[config.mk]
export PLATFORM = ihp-sg13g2
export DESIGN_NAME = sram_16x16
export DESIGN_NICKNAME = d
export VERILOG_FILES = /design/src/rtl/sram_16x16.sv
export SDC_FILE = /design/constraint.sdc
export NUM_CORES = 1
export LEC_CHECK = 0
export ABC_AREA = 0
export BUFFER_PORTS_ARGS = -buffer_cell sg13g2_buf_2
export CAP_MARGIN = 25
export CORE_MARGIN = 30
export CORE_UTILIZATION = 45
export DETAILED_ROUTE_END_ITERATION = 10
export PLACE_DENSITY_LB_ADDON = 0.08
export SETUP_SLACK_MARGIN = 0.4
export SYNTH_ARGS = -nofsm -noshare
export SYNTH_HDL_FRONTEND = slang
export SYNTH_SLANG_ARGS = --single-unit
[constraint.sdc]
create_clock -name clk -period 5.6 [get_ports clk]
set_input_delay 0.28 -clock clk [delete_from_list [all_inputs] [get_ports clk]]
set_output_delay 0.28 -clock clk [all_outputs]
set_load 0.01 [all_outputs]
[src/rtl/sram_16x16.sv]
// Single-port, write-first synchronous SRAM. The registered read port and every storage word are cleared asynchronously by rst.
// Define SRAM_PARITY_EN to add a parity bit to each word and a parity_err output.
module sram_16x16 #(
  parameter int DATA_W = 16,
  parameter int ADDR_W = 4
) (
  input  logic              clk,
  input  logic              rst,
  input  logic              we,
  input  logic [ADDR_W-1:0] addr,
  input  logic [DATA_W-1:0] wdata,
`ifdef SRAM_PARITY_EN
  output logic              parity_err,
`endif
  output logic [DATA_W-1:0] rdata
);

  localparam int DEPTH = 2 ** ADDR_W;

  logic [DATA_W-1:0] mem_q [DEPTH];
  logic [DATA_W-1:0] mem_d [DEPTH];
  logic [DATA_W-1:0] rdata_q;
  logic [DATA_W-1:0] rdata_d;

  always_comb begin
    mem_d = mem_q;
    rdata_d = mem_q[addr];
    if (we) begin
      mem_d[addr] = wdata;
      rdata_d = wdata;
    end
  end

  // The memory lives in resettable flops, so rst clears every word immediately.
  always_ff @(posedge clk or posedge rst) begin
    if (rst) begin
      mem_q <= '{default: '0};
      rdata_q <= '0;
    end else begin
      mem_q <= mem_d;
      rdata_q <= rdata_d;
    end
  end

  assign rdata = rdata_q;

`ifdef SRAM_PARITY_EN
  logic [DEPTH-1:0] par_q;
  logic [DEPTH-1:0] par_d;
  logic             parity_err_q;
  logic             parity_err_d;

  always_comb begin
    par_d = par_q;
    parity_err_d = (^mem_q[addr]) ^ par_q[addr];
    if (we) begin
      par_d[addr] = ^wdata;
      parity_err_d = 1'b0;
    end
  end

  always_ff @(posedge clk or posedge rst) begin
    if (rst) begin
      par_q <= '0;
      parity_err_q <= 1'b0;
    end else begin
      par_q <= par_d;
      parity_err_q <= parity_err_d;
    end
  end

  assign parity_err = parity_err_q;
`endif

endmodule

==> results.yml, run 1 <==
status:
  status: "finished clean"
placed_design:
  port_buffers: 38
  dp_hpwl_mm: 32.4
  dpl_worst_slack_ps: 3320
  gp_congestion: 0.487
clocking:
  post-cts-setup-buffers: 0
  cts_tree: "done"
  clock_latency_ps: 310
  htreeDepth: 3
  postCtsHoldBufs: 0
  clk_pin_slew_ps: 30
  cts_buffer_depth: 3
  ctsResizeCount: 0
  cts.sink_count: 272
  cts-root-buf: "buf_8"
  cts_buffers: 43
setup_path:
  crit-reg2reg-launch: "mem_q[72]$_DFFE_PP0P_"
  cp.arrival_ps: 2140
  start_kind: "input port"
  critPathMaxFanout: 8
  cp_slowest_cell: "nor2_1"
  cpPeakStageDelay_ps: 410
  critPathTopFamily: "buffers and inverters"
  cp-startpoint: "addr[0]"
  end_kind: "register"
  cp_cell_sequence: "buf_2 > buf_1 > nand3b_1 > nor2_1 > buf_1 > buf_1 > mux2_1"
  critPathBufInv: 4
  path_common_cell: "buf_1"
  critPathKind: "in -> reg"
  cp.required_ps: 5790
route:
  routed_wl_mm: 44.6
  metal3_length_mm: 20.2
  firstDrtPassIters: 4
  postRouteAntennaNets: 0
  wl_per_cell_um: 44.7
  dr_total_vias: 7308
  via_per_inst: 7.33
  drc: 0
  drt_iter0_markers: 294
  wl_metal2_mm: 23.8
  wl_metal4_um: 537
yosys:
  synth_nets: 886
  syn_area_per_cell_sq_um: 27.3
  syn_inst: 863
  synth.top_cell.area_share: 0.565
  yosysTopAreaCell: "dfrbpq_1"
  yosysUniqueCellTypes: 22
  seq_area_frac_synth: 0.565
  synth_seq_cells: 272
  synth.most_common_cell: "mux2_1"
  synthTopCellsByCount: "mux2_1, dfrbpq_1, buf_1, a22oi_1, mux4_1"
  synth_ff_type: "dfrbpq_1"
  synth.area.top_cells: "dfrbpq_1, mux2_1, mux4_1"
  synth_area_sq_um: 23600
  synth_warnings: 1
timing:
  fin_crit_sh: 0.349
  drv_slew: 0
  drv_fanout: 0
  period_needed_ps: 1950
  setup_slack_ps: 3650
  fmax_mhz: 512
  worst_slew_pin_slew_ps: 634
  finalSetupViolations: 0
  slew_headroom: 0.747
  rsz0062_at_grt: "false"
  hold_viol_final: 0
  finalSetupTns_ps: 0
  fin_skew_ps: 6.52
floorplan:
  die_w_um: 289
  dieArea_sq_um: 83500
  std_cell_rows: 60
  initial_utilization: 0.455
  coreArea_sq_um: 51800
  die_y_um: 289
  pin_count: 39
  taps: 0
power:
  power_leakage_nw: 1850
  vdd.ir_drop.worst_mv: 4.78
  power.density_nw_per_um2: 223
min_path:
  holdCritStartpoint: "wdata[4]"
  hold_class: "in -> reg"
grt:
  first_global_vias: 8133
  track_usage: 0.0692
  grt_max_degree: 9
  grt_pass1_wl_mm: 66.3
  grt_antenna_before_repair: 0
  gr-total-overflow: 0
layout:
  antenna_cells: 0
  nets: 1016
  areaGrowthSynthToFinish_pct: 7.69
  layout-drive-gt1-share: 0.102
  finish.utilization: 0.490
flow_run:
  cap_violations: 0
==> cells in the final DEF (no fill, tap or decap), drive strengths merged <==
master	instances
mux2	352
dfrbpq	272
buf	227
mux4	32
a22oi	32
nand2b	26
nor2	21
nand3	17
nand2	11
nor2b	3
nand3b	1
or2	1
and2	1
inv	1
==> per-layer routing <==
layer   track usage  part of all wire
Metal5            0           0.00049
Metal2        0.168              0.53
Metal4     0.000760             0.012
Metal3        0.114              0.45
==> worst reg2reg max path, stage by stage, from the launching register on <==
cell and delay, ps:
dfrbpq_1 180, mux4_1 200, mux2_1 120, nand2_1 60
nand3_1 90, mux2_1 170
==> metrics by stage <==
stage	instance area (sq um)	instances	hold WS, ps	power [mW]
after floorplan	23600	863	298	3.83
after global placement	23400	948	308	3.92
after detailed placement	23400	948	309	3.95
after CTS	25400	997	155	5.68
after global routing	25400	997	148	5.82
final	25400	997	182	5.67
==> kinds of logic after synthesis <==
| kind of cell | count (synthesis) | share of synthesized area |
|---|---|---|
| flip-flops | 272 | 0.565 |
| AO/OA/AOI/OAI | 32 | 0.0147 |
| buffers and inverters | 94 | 0.0669 |
| multiplexers | 384 | 0.322 |
| AND/OR/NAND/NOR | 81 | 0.0314 |
==> layout make-up <==
cell class	count	area [sq um]
clock buffers	49	2030
fillers	2734	26400
inverters	1	5.44
multi-input cells	497	8690
flip-flops and latches	272	13300
repair buffers	178	1360
==> final timing paths <==
kind,to,slack (ps),depth (start not counted)
max in group asynchronous,mem_q[214]$_DFFE_PP0P_,3750,8
min in group asynchronous,mem_q[1]$_DFFE_PP0P_,320,2
setup / recovery,mem_q[100]$_DFFE_PP0P_,3650,7
hold reg to reg,mem_q[213]$_DFFE_PP0P_,310,1
setup reg to reg,rdata[8]$_DFF_PP0_,4640,5
hold / removal,rdata[4]$_DFF_PP0_,180,2
==> flip-flops by register name, indices dropped and copies added (netlist names) <==
register,count
mem_q,256
rdata,16
==> where the power goes <==
group | total, mW | internal [mW] | switching [mW]
sequential | 3.34 | 3.19 | 0.152
clock | 1.74 | 1.15 | 0.587
combinational | 0.587 | 0.378 | 0.209
Note: power is estimated with default switching activity, not from simulation.
==> inputs of run 2 (changes only) <==
--- a/config.mk
+++ b/config.mk
@@ -5,7 +5,7 @@
 export SDC_FILE = /design/constraint.sdc
 export NUM_CORES = 1
 export LEC_CHECK = 0
-export ABC_AREA = 0
+export ABC_AREA = 1
 export BUFFER_PORTS_ARGS = -buffer_cell sg13g2_buf_2
 export CAP_MARGIN = 25
 export CORE_MARGIN = 30
==> constraint.sdc (replaced) <==
create_clock -name clk -period 1.6 [get_ports clk]
set_input_delay 0.08 -clock clk [delete_from_list [all_inputs] [get_ports clk]]
set_output_delay 0.08 -clock clk [all_outputs]
set_load 0.01 [all_outputs]
==> run 2 against run 1 <==
Against the previous run:
- non-clock buffer count grew 118
- cell count grew 75%
- clock power grew to 3.5 times the previous value
- register-to-register slack lost 3900 ps
- design area grew 6.6%
- largest power group unchanged
==> results.yml, run 2 <==
status:
  status: "finished clean"
layout:
  finish.utilization: 0.523
  num-fill-cells: 2956
  final_cell_mix: "nand2_1, dfrbpq_1, nor2_1"
  layout-drive-gt1-share: 0.101
  largest_reg_flops: 256
  largest_register: "mem_q"
  final_common_cell: "nand2_1"
  antenna_cells: 0
  finish.instance_area_sq_um: 27100
  register_area_sq_um: 13300
  multi_input_area_sq_um: 8780
  nets: 1768
  areaGrowthSynthToFinish_pct: 14.9
timing:
  fin_skew_ps: 9.52
  fin_crit_sh: 0.716
  drv_fanout: 0
  worst_slew_pin_slew_ps: 343
  slew_headroom: 0.863
  fmax_mhz: 872
  period_needed_ps: 1150
  hold_viol_final: 0
  rsz0062_at_grt: "false"
  drv_slew: 0
  finalSetupViolations: 0
floorplan:
  taps: 0
  std_cell_rows: 60
  dieArea_sq_um: 83500
  die_w_um: 289
  die_y_um: 289
  coreArea_sq_um: 51800
  pin_count: 39
  initial_utilization: 0.455
yosys:
  synthTopCellsByCount: "nand2_1, dfrbpq_1, nor2_1, o21ai_1, a21oi_1"
  yosysUniqueCellTypes: 18
  synth_seq_cells: 272
  synth.area.top_cells: "dfrbpq_1, nand2_1, nor2_1"
  synth_nets: 1537
  synth.most_common_cell: "nand2_1"
  yosysTopAreaCell: "dfrbpq_1"
  seq_area_frac_synth: 0.565
  synth_warnings: 1
  syn_area_per_cell_sq_um: 15.6
  synth_area_sq_um: 23600
  synth.top_cell.area_share: 0.565
  syn_inst: 1514
  synth_ff_type: "dfrbpq_1"
clocking:
  cts_buffer_depth: 3
  cts_tree: "done"
  clock_latency_ps: 310
  clk_pin_slew_ps: 30
  cts.sink_count: 272
  cts-root-buf: "buf_8"
  htreeDepth: 3
  cts_buffers: 43
route:
  wl_metal4_mm: 1.09
  drc: 0
  dr_total_vias: 10900
  drt_iter0_markers: 475
  wl_per_cell_um: 32.2
  metal3_length_mm: 27.2
  routed_wl_mm: 56.3
  via_per_inst: 6.26
  firstDrtPassIters: 4
  postRouteAntennaNets: 0
  wl_metal2_mm: 28.0
power:
  power_leakage_nw: 1710
  power.density_nw_per_um2: 714
  power.total_mw: 19.4
  vdd.ir_drop.worst_mv: 19.3
grt:
  grt_pass1_wl_mm: 84.2
  grt_max_degree: 9
  grt_antenna_before_repair: 0
  gr-total-overflow: 0
  first_global_vias: 11300
  track_usage: 0.0874
placed_design:
  port_buffers: 38
  gp_congestion: 0.489
  place_area_sq_um: 24800
  dp_hpwl_mm: 41.5
setup_path:
  cpPeakStageDelay_ps: 290
  end_kind: "register"
  r2r_cells: 7
  cp_slowest_cell: "nand2_2"
  critPathKind: "in -> reg"
  cp.required_ps: 1780
  critPathMaxFanout: 8
  cp_num_cells: 6
  cp_cell_sequence: "buf_2 > inv_1 > nor3_2 > nand2_2 > buf_1 > o21ai_1"
  critPathTopFamily: "buffers and inverters"
  start_kind: "input port"
  cp.arrival_ps: 1320
  critPathBufInv: 3
min_path:
  hold_class: "in -> reg"
  whs_path_depth: 3
flow_run:
  cap_violations: 0
run 2: cell count changes after synthesis, moves of 42 or more:
cell,before,now
buf_2,5,47
mux2_1,352,0
o21ai_1,0,181
nand2_1,9,430
nand3_1,17,78
nor2_1,12,232
a21oi_1,0,96
run 2: worst min-delay path, stage by stage:
cell and delay, ps:
buf_2 60, inv_1 80, o21ai_1 80
run 2: routing by layer:
layer   GRT usage  part of all wire
Metal5          0          0.000036
Metal4    0.00238             0.019
Metal2      0.202              0.50
Metal3      0.151              0.48
run 2: stage by stage:
stage / worst slack (ps) / setup TNS (ps) / cells / hold WS [ps]
floorplan: 666 / 0 / 1514 / 179
global placement: 142 / 0 / 1682 / 254
detailed placement: -61.5 / -176 / 1683 / 257
CTS: 450 / 0 / 1746 / 1.04
global route: 414 / 0 / 1749 / 17.2
finish: 454 / 0 / 1749 / 21.7
run 2: repair_timing:
item	4_1_cts	5_1_grt
resized for setup	2	2
setup buffers	0	2
hold buffers	14	1
pin swaps	0	1
hold endpoints to repair	21	1
endpoints found under the setup margin	5	5
run 2: path summary, 6_finish.rpt:
kind,start,end,slack [ps]
min,wdata[7],mem_q[215]$_DFFE_PP0P_,20
max,we,mem_q[250]$_DFFE_PP0P_,450
min in group asynchronous,rst,mem_q[18]$_DFFE_PP0P_,400
min reg2reg,mem_q[123]$_DFFE_PP0P_,mem_q[123]$_DFFE_PP0P_,290
max reg2reg,mem_q[34]$_DFFE_PP0P_,rdata[2]$_DFF_PP0_,710
max in group asynchronous,rst,rdata[15]$_DFF_PP0_,560
run 2: cell families (layout without fill, tap and decap cells):
family          count (synthesis)  in the layout  synth area share
compound gates                296            296             0.115
buf+inv                       150            385            0.0626
flops                         272            272             0.565
simple gates                  796            796             0.257
run 2: layout make-up:
type / instances / area share
flip-flops and latches: 272 / 0.492
inverters: 40 / 0.00891
multi-input cells: 1092 / 0.324
clock buffers: 49 / 0.0748
repair buffers: 296 / 0.100
run 2: power breakdown:
| group | internal, mW | total, mW | switching, mW |
|---|---|---|---|
| Clock | 4.03 | 6.12 | 2.09 |
| Sequential | 11.0 | 11.4 | 0.454 |
| Combinational | 0.741 | 1.81 | 1.07 |
==> inputs of run 3 (changes only) <==
==> constraint.sdc (replaced) <==
create_clock -name clk -period 0.95 [get_ports clk]
set_input_delay 0.0475 -clock clk [delete_from_list [all_inputs] [get_ports clk]]
set_output_delay 0.0475 -clock clk [all_outputs]
set_load 0.01 [all_outputs]
==> run 3 against run 2 <==
Against the previous run:
- register-to-register slack worse by 560 ps
- flip-flop and latch count is the same
- highest routed layer unchanged
- setup slack lost 300 ps
- power grew 76%
- worst hold slack improved by 19 ps
==> results.yml, run 3 (synthesis results as in run 2) <==
route:
  drc: 0
  wl_per_cell_um: 30.9
  wl_metal2_mm: 30.0
  drt_iter0_markers: 570
  routed_wl_mm: 58.9
  metal3_length_mm: 27.4
  wl_metal4_mm: 1.46
  dr_total_vias: 11500
  firstDrtPassIters: 4
  via_per_inst: 6.05
  postRouteAntennaNets: 0
clocking:
  clock_latency_ps: 310
  cts_buffers: 43
  cts_tree: "done"
  cts-root-buf: "buf_8"
  cts_buffer_depth: 3
  htreeDepth: 3
  clk_pin_slew_ps: 30
  cts.sink_count: 272
timing:
  rsz0062_at_grt: "true"
  hold_ws_ps: 40.3
  fin_crit_sh: 0.843
  drv_fanout: 0
  period_needed_ps: 801
  worst_slew_pin_slew_ps: 303
  slew_headroom: 0.879
  hold_viol_final: 0
  drv_slew: 0
  fin_skew_ps: 13.6
  finalSetupViolations: 0
  fmax_mhz: 1250
  setup_slack_ps: 149
floorplan:
  std_cell_rows: 60
  pin_count: 39
  die_w_um: 289
  initial_utilization: 0.455
  coreArea_sq_um: 51800
  taps: 0
  die_y_um: 289
  dieArea_sq_um: 83500
setup_path:
  r2r_setup_slack_ps: 150
  start_kind: "register"
  worstReg2RegEnd: "rdata[10]$_DFF_PP0_"
  r2r_cells: 8
  critPathKind: "reg -> reg"
  cp.arrival_ps: 990
  cp.required_ps: 1140
  crit-reg2reg-launch: "mem_q[106]$_DFFE_PP0P_"
  critPathMaxFanout: 2
  end_kind: "register"
placed_design:
  dp_hpwl_mm: 42.2
  placed_cells: 1745
  dpl_worst_slack_ps: -321
  gp_congestion: 0.492
  port_buffers: 38
grt:
  grt_pass1_wl_mm: 88.0
  first_global_vias: 11900
  grt_antenna_before_repair: 0
  track_usage: 0.0900
  grt_max_degree: 9
  gr-total-overflow: 0
min_path:
  holdCritStartpoint: "wdata[8]"
  whs_endpoint: "rdata[8]$_DFF_PP0_"
  whs_path_depth: 4
  hold_class: "in -> reg"
power:
  vdd.ir_drop.worst_mv: 26.6
  power_leakage_nw: 1460
  power.total_mw: 34.1
  power.density_nw_per_um2: 1010
status:
  status: "finished clean"
layout:
  layout-drive-gt1-share: 0.396
  final_cell_mix: "nand2_1, dfrbpq_1, o21ai_1"
  finish.utilization: 0.653
  antenna_cells: 0
  nets: 1924
  areaGrowthSynthToFinish_pct: 43.4
  largest_reg_flops: 256
  final_cells: 1905
  largest_register: "mem_q"
  final_common_cell: "nand2_1"
flow_run:
  cap_violations: 0
## run 3: layout make-up
cell class,count,area (sq um)
clock buffers,49,2030
flip-flops and latches,272,13400
inverters,40,288
fillers,2483,18000
multi-input cells,1092,10100
repair buffers,452,8010
## run 3: power by group
part,internal (mW),switching [mW]
sequential,18.6,0.876
combinational,2.15,2.23
clock,6.79,3.50
total,27.5,6.61
## run 3: worst max-delay path by stage
stage / start / end / slack, ps / depth (start not counted)
floorplan: addr[1] / mem_q[16]$_DFFE_PP0P_ / 80 / 10
global placement: addr[1] / rdata[14]$_DFF_PP0_ / -330 / 11
detailed placement: addr[1] / rdata[14]$_DFF_PP0_ / -320 / 11
CTS: mem_q[90]$_DFFE_PP0P_ / rdata[10]$_DFF_PP0_ / 120 / 8
global route: mem_q[234]$_DFFE_PP0P_ / rdata[10]$_DFF_PP0_ / 70 / 8
finish: mem_q[106]$_DFFE_PP0P_ / rdata[10]$_DFF_PP0_ / 150 / 8
## run 3: critical path, stage by stage (launching register included)
cell and delay, ps:
dfrbpq_2 180, nand3_1 40, nand2_1 60, nor2_2 90, nor2_2 50, nor2_2 90, nand2_2 70, nor2b_1 70
nor2b_1 40
## run 3: metal layers
layer,vias to the layer above,GRT usage,part of all wire
Metal4,2,0.000861,0.025
Metal1,5904,-,-
Metal2,5447,0.211,0.51
Metal3,176,0.153,0.46
Metal5,-,0,0.00032
## run 3: per-stage QoR
| stage | setup TNS [ps] | cell area, sq um |
|---|---|---|
| 6_report | 0 | 33800 |
| 5_1_grt | 0 | 33800 |
| 4_1_cts | 0 | 32500 |
| 3_5_place_dp | -47700 | 27300 |
| 3_3_place_gp | -43650 | 27300 |
| 2_1_floorplan | 0 | 24000 |
## run 3: repair_timing
item | 4_1_cts | 5_1_grt
setup endpoints to repair | 288 | 288
hold buffers | 17 | 0
resized for setup | 334 | 199
pin swaps | 91 | 94
setup buffers | 59 | 35
endpoints found under the hold margin | 25 | 0
